===== src/rtl/window_serializer.sv =====
// Captures the upstream FIFO's parallel window on request and streams the valid
// words out oldest first over a valid/ready handshake, tracking fill from write_en.
module window_serializer #(
    parameter int DEPTH = 4,
    parameter int WIDTH = 8
) (
    input  logic                       clk,
    input  logic                       rst,
    input  logic                       write_en,
    input  logic [WIDTH*DEPTH-1:0]     win_in,
    input  logic                       snap_req,
    output logic                       busy,
    output logic                       snap_err,
    output logic [$clog2(DEPTH+1)-1:0] fill_cnt,
    output logic                       out_valid,
    input  logic                       out_ready,
    output logic [WIDTH-1:0]           out_data,
    output logic                       out_last,
    output logic [$clog2(DEPTH)-1:0]   out_idx
);
    localparam int CW = $clog2(DEPTH + 1);
    localparam int IW = $clog2(DEPTH);
    localparam logic [CW-1:0] FULL = CW'(DEPTH);

    typedef enum logic {IDLE, SEND} state_t;

    state_t                 state_q, state_d;
    logic [WIDTH*DEPTH-1:0] snap_q, snap_d;
    logic [CW-1:0]          cnt_q, cnt_d;
    logic [CW-1:0]          fill_q, fill_d;
    logic [CW-1:0]          sel;
    logic [IW-1:0]          idx_q, idx_d;
    logic [WIDTH-1:0]       data_q, data_d;
    logic                   last_q, last_d;
    logic                   err_q, err_d;

    always_ff @(posedge clk or negedge rst) begin
        if (!rst) begin
            state_q <= IDLE;
            snap_q  <= '0;
            cnt_q   <= '0;
            fill_q  <= '0;
            idx_q   <= '0;
            data_q  <= '0;
            last_q  <= 1'b0;
            err_q   <= 1'b0;
        end else begin
            state_q <= state_d;
            snap_q  <= snap_d;
            cnt_q   <= cnt_d;
            fill_q  <= fill_d;
            idx_q   <= idx_d;
            data_q  <= data_d;
            last_q  <= last_d;
            err_q   <= err_d;
        end
    end

    // Output word is preselected one cycle ahead so out_data is purely registered.
    always_comb begin
        state_d = state_q;
        snap_d  = snap_q;
        cnt_d   = cnt_q;
        idx_d   = idx_q;
        data_d  = data_q;
        last_d  = last_q;
        err_d   = 1'b0;
        sel     = '0;
        fill_d  = (write_en && (fill_q != FULL)) ? fill_q + 1'b1 : fill_q;

        case (state_q)
            IDLE: begin
                if (snap_req) begin
                    if (fill_q != '0) begin
                        sel     = fill_q - 1'b1;
                        state_d = SEND;
                        snap_d  = win_in;
                        cnt_d   = fill_q;
                        idx_d   = '0;
                        data_d  = win_in[int'(sel)*WIDTH +: WIDTH];
                        last_d  = (fill_q == CW'(1));
                    end else begin
                        err_d = 1'b1;
                    end
                end
            end
            SEND: begin
                if (out_ready) begin
                    if (last_q) begin
                        state_d = IDLE;
                        idx_d   = '0;
                        data_d  = '0;
                        last_d  = 1'b0;
                    end else begin
                        // Next word index counts down from the oldest captured slot.
                        sel    = cnt_q - CW'(idx_q) - CW'(2);
                        idx_d  = idx_q + 1'b1;
                        data_d = snap_q[int'(sel)*WIDTH +: WIDTH];
                        last_d = ((CW'(idx_q) + CW'(2)) == cnt_q);
                    end
                end
            end
        endcase
    end

    assign busy      = (state_q == SEND);
    assign out_valid = (state_q == SEND);
    assign snap_err  = err_q;
    assign fill_cnt  = fill_q;
    assign out_data  = data_q;
    assign out_last  = last_q;
    assign out_idx   = idx_q;

endmodule


===== config.mk =====
export PLATFORM = ihp-sg13g2
export DESIGN_NAME = window_serializer
export DESIGN_NICKNAME = d
export VERILOG_FILES = /design/src/rtl/window_serializer.sv
export SDC_FILE = /design/constraint.sdc
export NUM_CORES = 1
export LEC_CHECK = 0
export BUFFER_PORTS_ARGS = -buffer_cell sg13g2_buf_4
export CAP_MARGIN = 0
export CORE_MARGIN = 24
export CORE_UTILIZATION = 50
export DETAILED_ROUTE_END_ITERATION = 8
export PLACE_DENSITY = 0.74
export SLEW_MARGIN = 10
export SYNTH_ARGS = -nofsm -noshare
export SYNTH_HDL_FRONTEND = slang
export SYNTH_SLANG_ARGS = --single-unit

===== constraint.sdc =====
create_clock -name clk -period 1.48 [get_ports clk]
set_input_delay 0.296 -clock clk [delete_from_list [all_inputs] [get_ports clk]]
set_output_delay 0.296 -clock clk [all_outputs]
set_load 0.005 [all_outputs]

==> results.ini <==
[run_status]
run_status = complete, no violations

[cells_and_area]
layout-drive-gt1-share = 0.254
multi_input_area_sq_um = 2080
regArea_sq_um = 2500
antennaDiodeCount = 0
nFillCells = 454
syn_to_final_growth_pct = 21.2
nets = 345

[pwr]
switching_power_mw = 1.63
pwr-share-clk = 0.084
comb_power_share = 0.428
p_per_area_nw_per_um2 = 1080
p_int_mw = 4.67
swShare = 0.259
ir_drop_mv = 10.4
power_leakage_nw = 254
sequentialPowerShare = 0.487
total_power_mw = 6.31

[clock_network]
cts.sinks = 51
clk_pin_slew_ns = 0.05
clockBufferDepth = 2
ctsHoldBuffers = 0
cts_tree = built
htree_levels = 3
postCtsSetupBuffers = 0
root_buffer = buf_4
cts_resized = 0
cts_inserted_buffers = 9
insertion_delay_ns = 0.23

[grt]
grt_pass1_wl_um = 13700
grtUsageTotal = 0.0588
grt_max_degree = 9
grt_overflow = 0
grt_pass1_vias = 2031
antenna_found_initial = 0

[setup_path]
start_kind = register
worstSetupPathType = reg2out
crit_path_end_kind = primary output
worst_ep_arrival_time_ns = 1.04
cp.required_ns = 1.18
worstPathMaxFanout = 6
ff2ff_setup_slack_ns = 0.18

[drt]
wl_per_cell_um = 28.3
routed-wl-metal3_um = 3820
firstDrtPassIters = 4
routed_wl_um = 8810
wl_metal4_um = 73
first_iter_violations = 109
drc = 0
avgViaCountPerCell = 6.00
via_count = 1865
routedLengthmetal2_um = 4910
antenna_left = 0

[place]
dp_hpwl_um = 6950
place_congestion = 0.511
numPortBuffers = 53

[synth]
yosysTopAreaCell = dfrbpq_1
yosys.area.top_type_share = 0.519
yosysSeqAreaShare = 0.519
syn_inst = 225
ys_top_cells_by_area = dfrbpq_1, mux2_1, mux4_1, mux2_2, nand2b_1
ys_ff_latch = 51
syn_avg_cell_area_sq_um = 21.4
yosys.cell_types.count = 27
synth_nets = 262
yosysMostFrequentCell = dfrbpq_1
synthTopCellsByCount = dfrbpq_1, mux2_1, nand2b_1
synth_area_sq_um = 4810
yosys_warnings = 1
synth_ff_type = dfrbpq_1

[sta]
max_freq_mhz = 748
fin_skew_ns = 0.00389
drv_fanout = 0
hold_violations = 0
fin_crit_ns = 1.34
drv_slew = 0
setup_viol = 0
finalSetupTns_ns = 0
fin_crit_sh = 0.903
tightest_slew_ns = 0.294
rsz0062_at_grt = no
slew_headroom = 0.883

[floorplanning]
die_x_um = 146
die_area_sq_um = 21300
num_rows = 25
initial_core_util = 0.520
pin_count = 54
fp.coreArea_sq_um = 9250
die_y_um = 146
tapCellCount = 0

[hold_path]
min_path_type = in2reg

[run]
cap_violations = 0

worst max-delay path: stages (launching register included):
cell,delay (ns)
dfrbpq_1,0.21
buf_1,0.27
buf_1,0.20
buf_4,0.13
power groups by stage:
stage               Sequential (mW)  Clock, mW  Combinational (mW)
floorplan                      3.03          0                2.08
global placement               3.10          0                2.66
detailed placement             3.11          0                2.72
CTS                            3.08      0.548                2.73
global route                   3.14      0.598                2.94
finish                         3.07      0.531                2.70
area by class of cell:
cell class,instances,area share
flip-flops and latches,51,0.428
multi-input cells,146,0.356
clock buffers,9,0.0224
repair buffers,87,0.176
clock inverters,5,0.00467
inverters,13,0.0121
final timing paths:
check	startpoint	end	cells after the start
worst max register to register	cnt_q[1]	out_data[3]	6
max in group asynchronous	rst	snap_q[0]	3
worst min register to register	out_data[3]	out_data[3]	2
worst max-delay path	fill_cnt[0]	fill_cnt[0]	3
min in group asynchronous	rst	snap_q[26]	2
worst min-delay path	write_en	fill_cnt[0]	3
layout by cell type (no fill, tap or decap), types with 9 or more instances in the layout:
master,count
nand2b_1,14
mux2_2,9
a21oi_1,9
dfrbpq_1,51
mux2_1,37
nor2b_1,9
buf_1,28
buf_4,62
inv_1,18
sequential cells by signal (all words and copies together), names as in the netlist:
name	flops
snap_q	32
busy	1
out_idx	2
out_last	1
snap_err	1
fill_cnt	3
cnt_q	3
out_data	8
cells by family (layout without fill, tap and decap cells):
group / count (synthesis) / after routing / share of synthesized area
compound gates: 24 / 24 / 0.0501
xor+xnor: 5 / 5 / 0.0151
buf+inv: 28 / 114 / 0.0487
flops: 51 / 51 / 0.519
mux: 54 / 54 / 0.240
simple gates: 63 / 63 / 0.126
metal layers:
layer   part of all wire  vias to the layer above  track usage
Metal1                 -                     1023            -
Metal2              0.56                      828        0.151
Metal3              0.43                       14       0.0908
Metal4            0.0083                        0            0
Metal5                 0                        -            0
through the flow:
stage | std cells | hold slack [ns] | area, sq um | worst slack, ns | util
global placement | 297 | 0.290 | 5670 | 0.219 | 0.613
global route | 311 | 0.219 | 5830 | 0.0339 | 0.630
detailed placement | 297 | 0.290 | 5670 | 0.175 | 0.613
floorplan | 225 | 0.282 | 4810 | 0.295 | -
finish | 311 | 0.251 | 5830 | 0.143 | 0.630
CTS | 311 | 0.238 | 5830 | 0.139 | 0.630
Note: power is estimated with default switching activity, not from simulation.
